**src/rtl/rot_sched_if.sv**
```systemverilog
// Bus bundle between the register interface and the rotate-engine run sequencer.
// The master side is the register block and core_set. The slave side is rot_sched.
interface rot_sched_if #(
  parameter int SET_W = 25
);
  // register-side controls and core_set feedback
  logic             I_RS_CFG_WE;
  logic [15:0]      I_RS_CFG_HEIGHT;
  logic [15:0]      I_RS_CFG_WIDTH;
  logic [1:0]       I_RS_CFG_DEGREES;
  logic             I_RS_CFG_DIRECTION;
  logic             I_RS_GO;
  logic             I_RS_ABORT;
  logic             I_RS_IRQ_CLR;
  logic             I_RS_CS_WRITE;
  // sequencer outputs
  logic [15:0]      O_RS_CS_HEIGHT;
  logic [15:0]      O_RS_CS_WIDTH;
  logic [1:0]       O_RS_CS_DEGREES;
  logic             O_RS_CS_DIRECTION;
  logic             O_RS_CS_START;
  logic             O_RS_CS_HRESET_N;
  logic             O_RS_BUSY;
  logic             O_RS_DONE;
  logic             O_RS_ERR;
  logic             O_RS_IRQ;
  logic [SET_W-1:0] O_RS_SET_CNT;

  modport master (
    output I_RS_CFG_WE, I_RS_CFG_HEIGHT, I_RS_CFG_WIDTH, I_RS_CFG_DEGREES,
           I_RS_CFG_DIRECTION, I_RS_GO, I_RS_ABORT, I_RS_IRQ_CLR, I_RS_CS_WRITE,
    input  O_RS_CS_HEIGHT, O_RS_CS_WIDTH, O_RS_CS_DEGREES, O_RS_CS_DIRECTION,
           O_RS_CS_START, O_RS_CS_HRESET_N, O_RS_BUSY, O_RS_DONE, O_RS_ERR,
           O_RS_IRQ, O_RS_SET_CNT
  );

  modport slave (
    input  I_RS_CFG_WE, I_RS_CFG_HEIGHT, I_RS_CFG_WIDTH, I_RS_CFG_DEGREES,
           I_RS_CFG_DIRECTION, I_RS_GO, I_RS_ABORT, I_RS_IRQ_CLR, I_RS_CS_WRITE,
    output O_RS_CS_HEIGHT, O_RS_CS_WIDTH, O_RS_CS_DEGREES, O_RS_CS_DIRECTION,
           O_RS_CS_START, O_RS_CS_HRESET_N, O_RS_BUSY, O_RS_DONE, O_RS_ERR,
           O_RS_IRQ, O_RS_SET_CNT
  );
endinterface

```
**src/rtl/rot_sched.sv**
```systemverilog
// rot_sched: run sequencer for the rotate engine.
// It latches the job configuration and validates it against the engine limits.
// It launches core_set, counts completed 8x8 pixel sets and reports done or error
// status with a sticky interrupt. It owns core_set's reset, so an abort flushes the core.
// Optional build macro RS_TIMEOUT_EN adds a watchdog. The watchdog ends a RUN with
// an error after TIMEOUT_CYC cycles without a completed set.
module rot_sched #(
  parameter int SET_W = 25
`ifdef RS_TIMEOUT_EN
  , parameter int TIMEOUT_CYC = 4096
`endif
) (
  input  logic       I_RS_HCLK,
  input  logic       I_RS_HRESET,
  rot_sched_if.slave rs
);

  typedef enum logic [1:0] {
    ST_IDLE  = 2'd0,
    ST_CHECK = 2'd1,
    ST_RUN   = 2'd2
  } state_t;

  state_t           state_r;
  state_t           state_s;

  logic [15:0]      cfg_h_r;
  logic [15:0]      cfg_w_r;
  logic [1:0]       cfg_deg_r;
  logic             cfg_dir_r;
  logic [SET_W-1:0] total_r;
  logic [SET_W-1:0] set_cnt_r;
  logic             write_q_r;
  logic             busy_r;
  logic             done_r;
  logic             err_r;
  logic             irq_r;
  logic             cs_start_r;
  logic             cs_hreset_n_r;

  logic             go_take_s;
  logic             run_entry_s;
  logic             inc_s;
  logic             done_set_s;
  logic             err_set_s;
  logic             fall_s;
  logic             illegal_s;
  logic [SET_W-1:0] cnt_next_s;
  logic [SET_W-1:0] total_s;

  // Number of 8-pixel groups along one axis: floor(x/8) plus one for any remainder.
  function automatic logic [SET_W-1:0] ceil8(input logic [15:0] x);
    logic [SET_W-1:0] q;
    q = SET_W'(x[15:3]);
    return q + SET_W'(|x[2:0]);
  endfunction

  assign fall_s     = write_q_r & ~rs.I_RS_CS_WRITE;
  assign illegal_s  = (cfg_h_r == 16'd0) || (cfg_w_r == 16'd0) ||
                      cfg_h_r[15] || (cfg_w_r[15:14] != 2'b00);
  assign cnt_next_s = set_cnt_r + SET_W'(1);
  assign total_s    = ceil8(cfg_h_r) * ceil8(cfg_w_r);

`ifdef RS_TIMEOUT_EN
  localparam int WD_W = $clog2(TIMEOUT_CYC + 1);
  logic [WD_W-1:0] wd_r;
  logic            wd_hit_s;

  assign wd_hit_s = (wd_r == WD_W'(TIMEOUT_CYC - 1));

  // Watchdog: restarts on RUN entry and on every completed set, and counts RUN cycles.
  always_ff @(posedge I_RS_HCLK) begin
    if (I_RS_HRESET) begin
      wd_r <= '0;
    end else if (run_entry_s || inc_s) begin
      wd_r <= '0;
    end else if (state_r == ST_RUN) begin
      wd_r <= wd_r + WD_W'(1);
    end else begin
      wd_r <= wd_r;
    end
  end
`endif

  // Next state plus one-cycle event strobes. ABORT has priority over everything in a job.
  always_comb begin
    state_s     = state_r;
    go_take_s   = 1'b0;
    run_entry_s = 1'b0;
    inc_s       = 1'b0;
    done_set_s  = 1'b0;
    err_set_s   = 1'b0;
    case (state_r)
      ST_IDLE: begin
        if (rs.I_RS_GO) begin
          state_s   = ST_CHECK;
          go_take_s = 1'b1;
        end else begin
          state_s = ST_IDLE;
        end
      end
      ST_CHECK: begin
        if (rs.I_RS_ABORT) begin
          state_s = ST_IDLE;
        end else if (illegal_s) begin
          state_s   = ST_IDLE;
          err_set_s = 1'b1;
        end else begin
          state_s     = ST_RUN;
          run_entry_s = 1'b1;
        end
      end
      ST_RUN: begin
        if (rs.I_RS_ABORT) begin
          state_s = ST_IDLE;
        end else if (fall_s) begin
          inc_s = 1'b1;
          if (cnt_next_s == total_r) begin
            state_s    = ST_IDLE;
            done_set_s = 1'b1;
          end else begin
            state_s = ST_RUN;
          end
        end
`ifdef RS_TIMEOUT_EN
        else if (wd_hit_s) begin
          state_s   = ST_IDLE;
          err_set_s = 1'b1;
        end
`endif
        else begin
          state_s = ST_RUN;
        end
      end
      default: begin
        state_s = ST_IDLE;
      end
    endcase
  end

  // State register and the control outputs decoded from the upcoming state.
  always_ff @(posedge I_RS_HCLK) begin
    if (I_RS_HRESET) begin
      state_r       <= ST_IDLE;
      busy_r        <= 1'b0;
      cs_start_r    <= 1'b0;
      cs_hreset_n_r <= 1'b0;
    end else begin
      state_r       <= state_s;
      busy_r        <= (state_s != ST_IDLE);
      cs_start_r    <= run_entry_s;
      cs_hreset_n_r <= (state_s == ST_RUN);
    end
  end

  // Job configuration. It can only change between jobs, so core_set sees stable values.
  always_ff @(posedge I_RS_HCLK) begin
    if (I_RS_HRESET) begin
      cfg_h_r   <= 16'd0;
      cfg_w_r   <= 16'd0;
      cfg_deg_r <= 2'd0;
      cfg_dir_r <= 1'b0;
    end else if (rs.I_RS_CFG_WE && (state_r == ST_IDLE)) begin
      cfg_h_r   <= rs.I_RS_CFG_HEIGHT;
      cfg_w_r   <= rs.I_RS_CFG_WIDTH;
      cfg_deg_r <= rs.I_RS_CFG_DEGREES;
      cfg_dir_r <= rs.I_RS_CFG_DIRECTION;
    end else begin
      cfg_h_r   <= cfg_h_r;
      cfg_w_r   <= cfg_w_r;
      cfg_deg_r <= cfg_deg_r;
      cfg_dir_r <= cfg_dir_r;
    end
  end

  // Set accounting: a delayed WRITE copy for edge detection, the job size and the count.
  always_ff @(posedge I_RS_HCLK) begin
    if (I_RS_HRESET) begin
      write_q_r <= 1'b0;
      total_r   <= '0;
      set_cnt_r <= '0;
    end else begin
      write_q_r <= rs.I_RS_CS_WRITE;
      total_r   <= run_entry_s ? total_s : total_r;
      if (go_take_s) begin
        set_cnt_r <= '0;
      end else if (inc_s) begin
        set_cnt_r <= cnt_next_s;
      end else begin
        set_cnt_r <= set_cnt_r;
      end
    end
  end

  // Sticky status and interrupt. A same-cycle set wins over IRQ_CLR.
  always_ff @(posedge I_RS_HCLK) begin
    if (I_RS_HRESET) begin
      done_r <= 1'b0;
      err_r  <= 1'b0;
      irq_r  <= 1'b0;
    end else begin
      done_r <= go_take_s ? 1'b0 : (done_r | done_set_s);
      err_r  <= go_take_s ? 1'b0 : (err_r | err_set_s);
      if (done_set_s || err_set_s) begin
        irq_r <= 1'b1;
      end else if (rs.I_RS_IRQ_CLR) begin
        irq_r <= 1'b0;
      end else begin
        irq_r <= irq_r;
      end
    end
  end

  assign rs.O_RS_CS_HEIGHT    = cfg_h_r;
  assign rs.O_RS_CS_WIDTH     = cfg_w_r;
  assign rs.O_RS_CS_DEGREES   = cfg_deg_r;
  assign rs.O_RS_CS_DIRECTION = cfg_dir_r;
  assign rs.O_RS_CS_START     = cs_start_r;
  assign rs.O_RS_CS_HRESET_N  = cs_hreset_n_r;
  assign rs.O_RS_BUSY         = busy_r;
  assign rs.O_RS_DONE         = done_r;
  assign rs.O_RS_ERR          = err_r;
  assign rs.O_RS_IRQ          = irq_r;
  assign rs.O_RS_SET_CNT      = set_cnt_r;

endmodule
```
**src/flat_wrapper.sv**
```systemverilog
// flat-port wrapper written by rule: the top's interface ports become plain ports
module rot_sched_flat 
#(
  parameter int SET_W = 25

)
  (I_RS_HCLK, I_RS_HRESET, rs_I_RS_CFG_WE, rs_I_RS_CFG_HEIGHT, rs_I_RS_CFG_WIDTH, rs_I_RS_CFG_DEGREES, rs_I_RS_CFG_DIRECTION, rs_I_RS_GO, rs_I_RS_ABORT, rs_I_RS_IRQ_CLR, rs_I_RS_CS_WRITE, rs_O_RS_CS_HEIGHT, rs_O_RS_CS_WIDTH, rs_O_RS_CS_DEGREES, rs_O_RS_CS_DIRECTION, rs_O_RS_CS_START, rs_O_RS_CS_HRESET_N, rs_O_RS_BUSY, rs_O_RS_DONE, rs_O_RS_ERR, rs_O_RS_IRQ, rs_O_RS_SET_CNT);
  rot_sched_if #(.SET_W(SET_W)) rs_i ();
  input  logic I_RS_HCLK;
  input  logic I_RS_HRESET;
  input wire logic [$bits(rs_i.I_RS_CFG_WE)-1:0] rs_I_RS_CFG_WE;
  input wire logic [$bits(rs_i.I_RS_CFG_HEIGHT)-1:0] rs_I_RS_CFG_HEIGHT;
  input wire logic [$bits(rs_i.I_RS_CFG_WIDTH)-1:0] rs_I_RS_CFG_WIDTH;
  input wire logic [$bits(rs_i.I_RS_CFG_DEGREES)-1:0] rs_I_RS_CFG_DEGREES;
  input wire logic [$bits(rs_i.I_RS_CFG_DIRECTION)-1:0] rs_I_RS_CFG_DIRECTION;
  input wire logic [$bits(rs_i.I_RS_GO)-1:0] rs_I_RS_GO;
  input wire logic [$bits(rs_i.I_RS_ABORT)-1:0] rs_I_RS_ABORT;
  input wire logic [$bits(rs_i.I_RS_IRQ_CLR)-1:0] rs_I_RS_IRQ_CLR;
  input wire logic [$bits(rs_i.I_RS_CS_WRITE)-1:0] rs_I_RS_CS_WRITE;
  output wire logic [$bits(rs_i.O_RS_CS_HEIGHT)-1:0] rs_O_RS_CS_HEIGHT;
  output wire logic [$bits(rs_i.O_RS_CS_WIDTH)-1:0] rs_O_RS_CS_WIDTH;
  output wire logic [$bits(rs_i.O_RS_CS_DEGREES)-1:0] rs_O_RS_CS_DEGREES;
  output wire logic [$bits(rs_i.O_RS_CS_DIRECTION)-1:0] rs_O_RS_CS_DIRECTION;
  output wire logic [$bits(rs_i.O_RS_CS_START)-1:0] rs_O_RS_CS_START;
  output wire logic [$bits(rs_i.O_RS_CS_HRESET_N)-1:0] rs_O_RS_CS_HRESET_N;
  output wire logic [$bits(rs_i.O_RS_BUSY)-1:0] rs_O_RS_BUSY;
  output wire logic [$bits(rs_i.O_RS_DONE)-1:0] rs_O_RS_DONE;
  output wire logic [$bits(rs_i.O_RS_ERR)-1:0] rs_O_RS_ERR;
  output wire logic [$bits(rs_i.O_RS_IRQ)-1:0] rs_O_RS_IRQ;
  output wire logic [$bits(rs_i.O_RS_SET_CNT)-1:0] rs_O_RS_SET_CNT;
  assign rs_i.I_RS_CFG_WE = rs_I_RS_CFG_WE;
  assign rs_i.I_RS_CFG_HEIGHT = rs_I_RS_CFG_HEIGHT;
  assign rs_i.I_RS_CFG_WIDTH = rs_I_RS_CFG_WIDTH;
  assign rs_i.I_RS_CFG_DEGREES = rs_I_RS_CFG_DEGREES;
  assign rs_i.I_RS_CFG_DIRECTION = rs_I_RS_CFG_DIRECTION;
  assign rs_i.I_RS_GO = rs_I_RS_GO;
  assign rs_i.I_RS_ABORT = rs_I_RS_ABORT;
  assign rs_i.I_RS_IRQ_CLR = rs_I_RS_IRQ_CLR;
  assign rs_i.I_RS_CS_WRITE = rs_I_RS_CS_WRITE;
  assign rs_O_RS_CS_HEIGHT = rs_i.O_RS_CS_HEIGHT;
  assign rs_O_RS_CS_WIDTH = rs_i.O_RS_CS_WIDTH;
  assign rs_O_RS_CS_DEGREES = rs_i.O_RS_CS_DEGREES;
  assign rs_O_RS_CS_DIRECTION = rs_i.O_RS_CS_DIRECTION;
  assign rs_O_RS_CS_START = rs_i.O_RS_CS_START;
  assign rs_O_RS_CS_HRESET_N = rs_i.O_RS_CS_HRESET_N;
  assign rs_O_RS_BUSY = rs_i.O_RS_BUSY;
  assign rs_O_RS_DONE = rs_i.O_RS_DONE;
  assign rs_O_RS_ERR = rs_i.O_RS_ERR;
  assign rs_O_RS_IRQ = rs_i.O_RS_IRQ;
  assign rs_O_RS_SET_CNT = rs_i.O_RS_SET_CNT;
  rot_sched #(.SET_W(SET_W)) u_core (.I_RS_HCLK(I_RS_HCLK), .I_RS_HRESET(I_RS_HRESET), .rs(rs_i));
endmodule
```
**config.mk**
```make
export PLATFORM = ihp-sg13g2
export DESIGN_NAME = rot_sched_flat
export DESIGN_NICKNAME = d
export VERILOG_FILES = /design/src/rtl/rot_sched_if.sv /design/src/rtl/rot_sched.sv /design/src/flat_wrapper.sv
export SDC_FILE = /design/constraint.sdc
export NUM_CORES = 1
export LEC_CHECK = 0
export CAP_MARGIN = 20
export CORE_ASPECT_RATIO = 0.9
export CORE_UTILIZATION = 60
export CTS_CLUSTER_SIZE = 6
export DETAILED_ROUTE_END_ITERATION = 12
export DONT_BUFFER_PORTS = 1
export MAX_ROUTING_LAYER = Metal4
export PLACE_DENSITY = 0.78
export SETUP_SLACK_MARGIN = 0.5
export SLEW_MARGIN = 20
export SYNTH_ARGS = -nofsm -noshare
export SYNTH_HDL_FRONTEND = slang
export SYNTH_SLANG_ARGS = --single-unit
export TNS_END_PERCENT = 5
```
**constraint.sdc**
```tcl
create_clock -name I_RS_HCLK -period 12.1 [get_ports I_RS_HCLK]
set_input_delay 0.605 -clock I_RS_HCLK [delete_from_list [all_inputs] [get_ports I_RS_HCLK]]
set_output_delay 0.605 -clock I_RS_HCLK [all_outputs]
set_load 0.005 [all_outputs]
```
# After elaboration in Yosys (flattened, before gate mapping)
# Cells that the tools add are included.
[word_totals]
register_bits = 94
latch_bits = 0
ram_bits = 0
rom_bits = 0
input_bits = 42
out_inout_bits = 66
word_cells = 64
mem_count = 0
[op_classes]
n_addsub = 3
multipliers = 1
n_div = 0
order_cmp = 0
n_eq_ne = 4
n_shift = 0
n_mux = 24
n_bitwise = 4
n_reduce_logical = 14
[op_table]
columns = ["operator", "count"]
rows = [
  ["16-bit zero test", 2],
  ["13-bit by 1-bit adder with 14-bit output", 2],
  ["25-bit by 1-bit adder with 25-bit output, second input constant", 1],
  ["25-bit == test", 1],
  ["25-bit by 25-bit multiplier with 25-bit output", 1],
  ["1-bit two-way mux", 18],
  ["2-bit two-way mux", 5],
  ["2-bit case mux with 3 select lines", 1],
  ["2-bit nonzero test", 3],
  ["3-bit OR reduction", 2],
  ["2-bit == test, second input constant", 2],
  ["1-bit logical OR", 4],
  ["2-bit by 1-bit == test with 1-bit output, second input constant", 1],
  ["2-bit zero test", 1],
  ["1-bit OR", 2],
  ["2-bit OR reduction", 1],
  ["1-bit AND", 1],
  ["1-bit logical AND", 1],
  ["1-bit NOT", 1],
]

# Longest topological paths before layout
# Gate-level depths: netlist of run 1.
[depth]
ltp_word = 9
mapped_depth = 35

# Worst setup path after synthesis of run 1
# OpenSTA, ideal clock, no wires.
[synth_path]
path_type = "flip-flop to flip-flop"
start = "reg u_core.cfg_w_r[5], in the netlist u_core.rs.O_RS_CS_WIDTH[5]"
end = "reg u_core.total_r[21]"
arrival_ns = 3.715
required_ns = 11.978
slack_ns = 8.263
stages_incl_launch_ff = 30
period_less_slack_ns = 3.837
path_cell_list = "dfrbpq_1 > buf_16 > and3_1 > buf_2 > and4_1 > buf_2 > xnor2_1 > buf_16 > buf_8 > a22oi_1 > o21ai_1 > xor2_1 > xnor2_1 > xor2_1 > xor2_1 > xnor2_1 > xnor2_1 > xor2_1 > xor2_1 > nand2_2 > a221oi_1 > and3_2 > o21ai_1 > buf_4 > nand4_1 > nand4_1 > o21ai_1 > a22oi_1 > xnor2_1 > a21oi_2"
[synth_via]
elab_chain_cells = 7
word_cells_on_any_way = 9
[synth_lines]
columns = ["element", "line", "text"]
rows = [
  ["from (decl)", "rot_sched.sv:28", "logic [15:0] cfg_w_r;"],
  ["from (signal assigned)", "rot_sched.sv:165", "cfg_w_r <= rs.I_RS_CFG_WIDTH;"],
  ["from (signal assigned)", "rot_sched.sv:170", "cfg_w_r <= cfg_w_r;"],
  ["branches (longest 7 deep; another with 25-bit by 25-bit multiplier with 25-bit output)", "n/a", ""],
  ["to (signal assigned)", "rot_sched.sv:184", "total_r <= run_entry_s ? total_s : total_r;"],
  ["to (decl)", "rot_sched.sv:31", "logic [SET_W-1:0] total_r;"],
]
# Parallel ways; which one is timed is not known.
# A chain may end at the register's enable or synchronous reset.

# Worst setup path after layout of run 1
[layout_path]
start = "reg u_core.cfg_w_r[3], in the netlist u_core.rs.O_RS_CS_WIDTH[3]"
end = "reg u_core.total_r[20]"
# The elaborated chain is that of the path after synthesis.

==> flow_metrics.env, run 1 <==
export IMPL_outcome="complete, but fails checks"
export IMPL_violations="max-fanout violations"
export IMPL_cts_tree="done"
export IMPL_cts_buffers=17
export IMPL_clock_sink_count=93
export IMPL_slew_violations=0
export IMPL_grt_setup_unrepaired="no"
export IMPL_die_w_um=258
export IMPL_synth_area_mm2=0.0268
export IMPL_routed_wl_mm=60.6
export IMPL_final_setup_worst_slack_ps=6950
export IMPL_cts_max_level=4
export IMPL_leakagePower_nw=1170
export IMPL_synth_comb_area_leader="simple AND/OR/NAND/NOR gates"
export IMPL_finalSetupViolations=0
export IMPL_ir_drop_mv=1.92
export IMPL_synth_avg_cell_area_um2=11.6
export IMPL_start_util_pct=61.4
export IMPL_end_kind="flop"
export IMPL_critPathRequiredTime_ps=12270
export IMPL_crit_end="u_core.total_r[20]$_SDFFE_PP0P_"
export IMPL_antenna_found_initial=0
export IMPL_path_max_fanout=8
export IMPL_cts_resized=0
export IMPL_drv_fanout=1
export IMPL_fin_cells=2270
export IMPL_hpwl_mm=48.4
export IMPL_port_buffers=0
export IMPL_syn_inst=2303
export IMPL_grt_pass1_wl_mm=96.5
export IMPL_muxShareOfSynthArea_pct=0.609
export IMPL_startpoint_type="flop"
export IMPL_insertedDiodeCount=0
export IMPL_grt_total_usage_pct=18.1
export IMPL_fin_worst_skew_ps=22.6
export IMPL_yosysSeqAreaShare_pct=17.0
export IMPL_synthSimpleGateAreaFrac_pct=31.4
export IMPL_fp_row_count=52
export IMPL_place_gp_congestion=0.670
export IMPL_crit_arrival_ps=5320
export IMPL_timing_fmax_mhz=194
export IMPL_maxCapViolations=0
export IMPL_synthXorXnorAreaFrac_pct=17.5
export IMPL_ys_ff_latch=93
export IMPL_hp_class="reg2reg"
export IMPL_wirelength_metal2_mm=29.1
export IMPL_synth_compound_area_share_pct=21.5
export IMPL_area_delta_synth_final_pct=-1.77
export IMPL_rr_worst_depth=23
export IMPL_die_area_mm2=0.0607
export IMPL_cp_startpoint="u_core.rs.O_RS_CS_WIDTH[3]$_SDFFE_PP0P_"
export IMPL_yosysUniqueCellTypes=44
export IMPL_p_total_mw=0.964
export IMPL_placed_cells=2250
export IMPL_r2r_start="u_core.rs.O_RS_CS_WIDTH[3]$_SDFFE_PP0P_"
export IMPL_tns_ps=0
export IMPL_grt_start_max_net_pins=63
export IMPL_rrSetupSlack_ps=6950
export IMPL_fillers=2480
export IMPL_wl_metal4_mm=6.12
export IMPL_tightest_slew_ps=802
export IMPL_dr_pass1_iters=6
export IMPL_hold_viol_final=0
export IMPL_place_area_mm2=0.0256
export IMPL_finalInstanceArea_mm2=0.0263
export IMPL_period_minus_slack_ps=5150
export IMPL_tap_cells=0
export IMPL_grt_overflow_total=0
export IMPL_slew_headroom_pct=68.0
export IMPL_p_per_area_mw_per_mm2=36.6
export IMPL_ant_nets=0
export IMPL_cts_root_buf="buf_8"
export IMPL_critPathKind="reg2reg"
export IMPL_min_period_over_period_pct=42.6
export IMPL_vias=15800
export IMPL_first_global_vias=14600
export IMPL_rr_endpoint="u_core.total_r[20]$_SDFFE_PP0P_"
export IMPL_via_per_inst=6.96
export IMPL_dieHeight_um=236
export IMPL_place_worst_setup_slack_ps=7140
export IMPL_metal3_length_mm=25.3
export IMPL_drc=0
export IMPL_drive_gt1_share_pct=2.11
export IMPL_core_area_mm2=0.0437
export IMPL_cts_setup_buffers=0
export IMPL_synth_warnings=1
export IMPL_wire_per_inst_um=26.7
export IMPL_drt_initial_drc_count=1448
export IMPL_clkLatencyLatePin_ps=320
export IMPL_clk_pin_slew_ps=30
export IMPL_cts_hold_buffers=0
export IMPL_max_clock_path_buffers=2
export IMPL_io_pins=108
export IMPL_fin_nets=2311
==> layer usage <==
metal,share of wire (%),up-vias,track usage (%)
Metal4,10,0,1.12
Metal3,42,980,19.8
Metal2,48,7108,33.0
Metal5,0,-,-
Metal1,-,7701,-
==> sequential cells by signal (all words and copies together) (netlist names), 2 cells and up <==
name                       flops
u_core.state_r                 2
u_core.rs.O_RS_SET_CNT        25
u_core.rs.O_RS_CS_HEIGHT      16
u_core.total_r                25
u_core.rs.O_RS_CS_WIDTH       16
u_core.rs.O_RS_CS_DEGREES      2
==> power by group <==
part / internal, mW / switching [mW]
combinational: 0.0713 / 0.145
sequential: 0.428 / 0.00875
clock: 0.199 / 0.110
==> synth_stat cells, drive strengths merged <==
master / number / area (um2)
a22oi: 75 / 814
a21o: 50 / 637
a221oi: 53 / 769
nor2b: 34 / 316
nand3: 64 / 581
nand4: 47 / 512
xor2: 98 / 1420
nand3b: 9 / 114
buf: 281 / 2890
or3: 21 / 269
mux2: 9 / 163
tiehi: 1 / 7.26
dfrbpq: 93 / 4560
nand2: 274 / 2010
inv: 52 / 285
or2: 21 / 192
and3: 24 / 305
and2: 42 / 381
or4: 7 / 103
nor2: 282 / 2050
nor4: 33 / 392
xnor2: 226 / 3280
nand2b: 41 / 372
o21ai: 188 / 1710
and4: 15 / 220
nor3: 62 / 613
a21oi: 201 / 1850
==> cell families (layout without fill, tap and decap cells) <==
| group | count (synthesis) | in the layout |
|---|---|---|
| buf+inv | 333 | 208 |
| simple gates | 976 | 976 |
| other cells | 1 | 93 |
| compound gates | 567 | 567 |
| xor+xnor | 324 | 324 |
| flops | 93 | 93 |
| mux | 9 | 9 |
==> worst max-delay path, cell delays in order (launching register included) <==
cell and delay, ps:
dfrbpq_1 240, nand3_1 290, nor4_1 720, xnor2_1 620
nor4_1 150, a21oi_1 180, xor2_1 150, xnor2_1 160
xor2_1 190, xor2_1 170, xnor2_1 170, xnor2_1 180
xor2_1 190, xor2_1 160, a22oi_1 130, o21ai_1 110
and3_2 120, o21ai_1 230, nand3b_1 250, and3_2 180
nor3_1 110, o21ai_1 100, xor2_1 120, a21oi_1 100
==> layout by cell type (no fill, tap or decap), drive strengths merged, types with 41 or more instances in the layout <==
master / count
o21ai: 188
and2: 42
nand3: 64
a21o: 50
dfrbpq: 93
a21oi: 201
a22oi: 75
buf: 153
nor3: 62
nand2b: 41
xnor2: 226
nand2: 274
xor2: 98
a221oi: 53
inv: 55
nor2: 282
nand4: 47
tiehi: 93
==> metrics by stage <==
step,util [%],hold slack [ps]
after floorplan,-,269
after global placement,58.5,280
after detailed placement,58.5,288
after CTS,60.3,296
after global routing,60.3,293
final,60.3,294
==> cell type report <==
class	instances	area (um2)	area share, %
inverter	52	285	1.08
sequential	93	4560	17.3
timing repair buffer	136	987	3.75
clock buffer	17	749	2.85
tie	93	675	2.56
multi-input combinational	1876	19100	72.4
clock inverter	3	16.3	0.0620
==> worst min-delay path by stage <==
stage | from | endpoint | cells past startpoint
final | u_core.total_r[24]$_SDFFE_PP0P_ | u_core.total_r[24]$_SDFFE_PP0P_ | 1
after global routing | rs_I_RS_ABORT | u_core.state_r[1]$_SDFF_PP0_ | 1
after CTS | u_core.total_r[24]$_SDFFE_PP0P_ | u_core.total_r[24]$_SDFFE_PP0P_ | 1
after detailed placement | u_core.total_r[24]$_SDFFE_PP0P_ | u_core.total_r[24]$_SDFFE_PP0P_ | 1
after global placement | u_core.total_r[24]$_SDFFE_PP0P_ | u_core.total_r[24]$_SDFFE_PP0P_ | 1
after floorplan | u_core.total_r[24]$_SDFFE_PP0P_ | u_core.total_r[24]$_SDFFE_PP0P_ | 1
Note: power is estimated with default switching activity, not from simulation.
==> inputs of run 2 (changes only) <==
ABC_AREA = 1   (was not set)
PLACE_DENSITY = 0.81   (was 0.78)
clock period = 4.28 ns   (was 12.1 ns; I/O delays follow)
==> run 2 against run 1 <==
The run still ends with max-fanout violations unresolved. Critical path depth up 17. Combinational power grew to 4.8 times the previous value. Sequential share of layout area rose by 1.4 points. Sequential power grew to 2.9 times the previous value. Register-to-register slack lost 6900 ps. Area after synthesis shrank 17%. Synthesized cell count down 13%. Global-route usage is 1.8 points lower. Design area shrank 7.3%. First-iteration DRC count decreased by 35%. Power increased to 3.3 times the previous value. Clock skew grew 4.0 ps. Largest power group unchanged.
==> flow_metrics.env, run 2 <==
export IMPL_maxCapViolations=0
export IMPL_final_cell_mix="nand2_1, inv_1, nand3_1"
export IMPL_p_per_area_mw_per_mm2=128
export IMPL_ir_drop_mv=4.59
export IMPL_vias=13200
export IMPL_grt_start_max_net_pins=17
export IMPL_period_minus_slack_ps=4230
export IMPL_metal3_length_mm=21.3
export IMPL_synth_ff_type="dfrbpq_1"
export IMPL_via_per_inst=5.93
export IMPL_p_total_mw=3.13
export IMPL_fin_cells=2219
export IMPL_dieHeight_um=218
export IMPL_min_period_over_period_pct=98.8
export IMPL_place_area_mm2=0.0226
export IMPL_yosys_top_cells_count="nand2_1, inv_1, nand3_1, nor2_1, xnor2_1"
export IMPL_synth_warnings=1
export IMPL_path_max_fanout=5
export IMPL_wire_per_inst_um=21.9
export IMPL_yosysSeqAreaShare_pct=20.4
export IMPL_first_global_vias=12000
export IMPL_synth_largest_area_cell="dfrbpq_1"
export IMPL_finalSetupViolations=0
export IMPL_critPathRequiredTime_ps=4470
export IMPL_crit_arrival_ps=4420
export IMPL_startpoint_type="flop"
export IMPL_end_kind="flop"
export IMPL_placed_cells=2091
export IMPL_start_util_pct=60.7
export IMPL_cts_max_level=4
export IMPL_ant_nets=0
export IMPL_die_w_um=238
export IMPL_critical_path_max_stage_delay_ps=220
export IMPL_slowest_stage="nand4_1"
export IMPL_grt_overflow_total=0
export IMPL_fin_worst_skew_ps=26.6
export IMPL_grt_pass1_wl_mm=74.3
export IMPL_io_pins=108
export IMPL_hpwl_mm=39.0
export IMPL_drc=0
export IMPL_clk_pin_slew_ps=30
export IMPL_port_buffers=0
export IMPL_outcome="complete, but fails checks"
export IMPL_timing_fmax_mhz=237
export IMPL_place_gp_congestion=0.625
export IMPL_place_worst_setup_slack_ps=27.5
export IMPL_antenna_found_initial=0
export IMPL_hp_class="in2reg"
export IMPL_cts_tree="done"
export IMPL_timing_hold_ws_ps=44.0
export IMPL_die_area_mm2=0.0519
export IMPL_ys_ff_latch=93
export IMPL_tightest_slew_ps=350
export IMPL_grt_setup_unrepaired="yes"
export IMPL_hold_viol_final=0
export IMPL_tap_cells=0
export IMPL_cpMostUsedCell="buf_1"
export IMPL_clock_sink_count=93
export IMPL_wirelength_metal2_mm=24.2
export IMPL_synth_top_area_share_pct=20.4
export IMPL_routed_wl_mm=48.7
export IMPL_wl_metal4_mm=3.19
export IMPL_final_common_cell="nand2_1"
export IMPL_drt_initial_drc_count=945
export IMPL_fin_nets=2260
export IMPL_grt_total_usage_pct=16.3
export IMPL_synth_area_mm2=0.0223
export IMPL_final_setup_worst_slack_ps=52.7
export IMPL_critPathKind="reg2reg"
export IMPL_drv_fanout=1
export IMPL_violations="max-fanout violations"
export IMPL_cts_buffers=17
export IMPL_insertedDiodeCount=0
export IMPL_yosysUniqueCellTypes=35
export IMPL_cts_root_buf="buf_8"
export IMPL_ys_top_cells_by_area="dfrbpq_1, nand2_1, nand3_1"
export IMPL_drive_gt1_share_pct=12.6
export IMPL_core_area_mm2=0.0368
export IMPL_slew_headroom_pct=86.0
export IMPL_slew_violations=0
export IMPL_leakagePower_nw=888
export IMPL_finalInstanceArea_mm2=0.0244
export IMPL_clkLatencyLatePin_ps=310
export IMPL_syn_inst=2005
export IMPL_dr_pass1_iters=5
export IMPL_fp_row_count=48
export IMPL_area_delta_synth_final_pct=9.49
export IMPL_synth_most_common_cell="nand2_1"
export IMPL_synth_avg_cell_area_um2=11.1
export IMPL_max_clock_path_buffers=2
==> run 2: cell count changes after synthesis, sizes merged, moves of 53 or more <==
cell,delta
xnor2,-87
nand2,+138
a21oi,-54
nand3,+165
inv,+209
o21ai,-81
nor2,-63
buf,-199
a22oi,-53
==> run 2: per-stage QoR <==
step	setup TNS [ps]	utilization [%]
3_5_place_dp	0	61.4
6_report	0	66.4
2_1_floorplan	0	-
5_1_grt	-509	66.4
4_1_cts	0	63.9
3_3_place_gp	0	61.4
==> run 2: what timing repair did <==
| item | 4_1_cts | 5_1_grt |
|---|---|---|
| resized for setup | 5 | 53 |
| hold buffers | 1 | 5 |
| pin swaps | 4 | 80 |
| setup endpoints to repair | 13 | 16 |
| endpoints found under the hold margin | 8 | 5 |
| cloned | 0 | 0 |
| setup buffers | 17 | 85 |
==> run 2: final cells by class <==
type	count	area [um2]
Multi-Input combinational cell	1568	15400
Fill cell	1966	12300
Clock inverter	3	16.3
Tie cell	93	675
Timing Repair Buffer	184	1480
Clock buffer	17	749
Inverter	261	1520
Sequential cell	93	4570
==> run 2: per-layer routing <==
layer   part of all wire [%]  track usage, %  vias to the layer above
Metal5                     0               -                        -
Metal4                   6.5           0.218                        0
Metal3                    44            18.9                      539
Metal2                    50            29.1                     5853
Metal1                     -               -                     6769
==> run 2: path summary, 6_finish.rpt <==
check | cells past startpoint | slack, ps | from | end
max | 40 | 50 | u_core.rs.O_RS_CS_WIDTH[2]$_SDFFE_PP0P_ | u_core.total_r[22]$_SDFFE_PP0P_
min | 2 | 40 | rs_I_RS_GO | u_core.state_r[0]$_SDFF_PP0_
max reg2reg | 40 | 50 | u_core.rs.O_RS_CS_WIDTH[2]$_SDFFE_PP0P_ | u_core.total_r[22]$_SDFFE_PP0P_
min reg2reg | 2 | 310 | u_core.total_r[24]$_SDFFE_PP0P_ | u_core.total_r[24]$_SDFFE_PP0P_
==> run 2: kinds of logic after synthesis <==
kind of cell | Yosys count | share of synthesized area, %
xor gates and xnor gates | 245 | 15.9
buffers and inverters | 343 | 11.2
other | 1 | 0.0325
DFF | 93 | 20.4
AOI/OAI and AO/OA | 302 | 13.1
and+or+nand+nor | 1021 | 39.3
==> run 2: power breakdown <==
part           total (mW)  internal (mW)  switching [mW]
registers            1.25           1.22          0.0295
logic                1.04          0.379           0.659
clock network       0.841          0.562           0.278
total                3.13           2.17           0.967
==> run 2: critical path, delay by kind of cell (launching register included) <==
family / cells / cell delay, ps
AND/OR/NAND/NOR: 16 / 1690
AO/OA/AOI/OAI: 2 / 200
XOR/XNOR: 6 / 910
buffers and inverters: 16 / 1110
flip-flops: 1 / 210
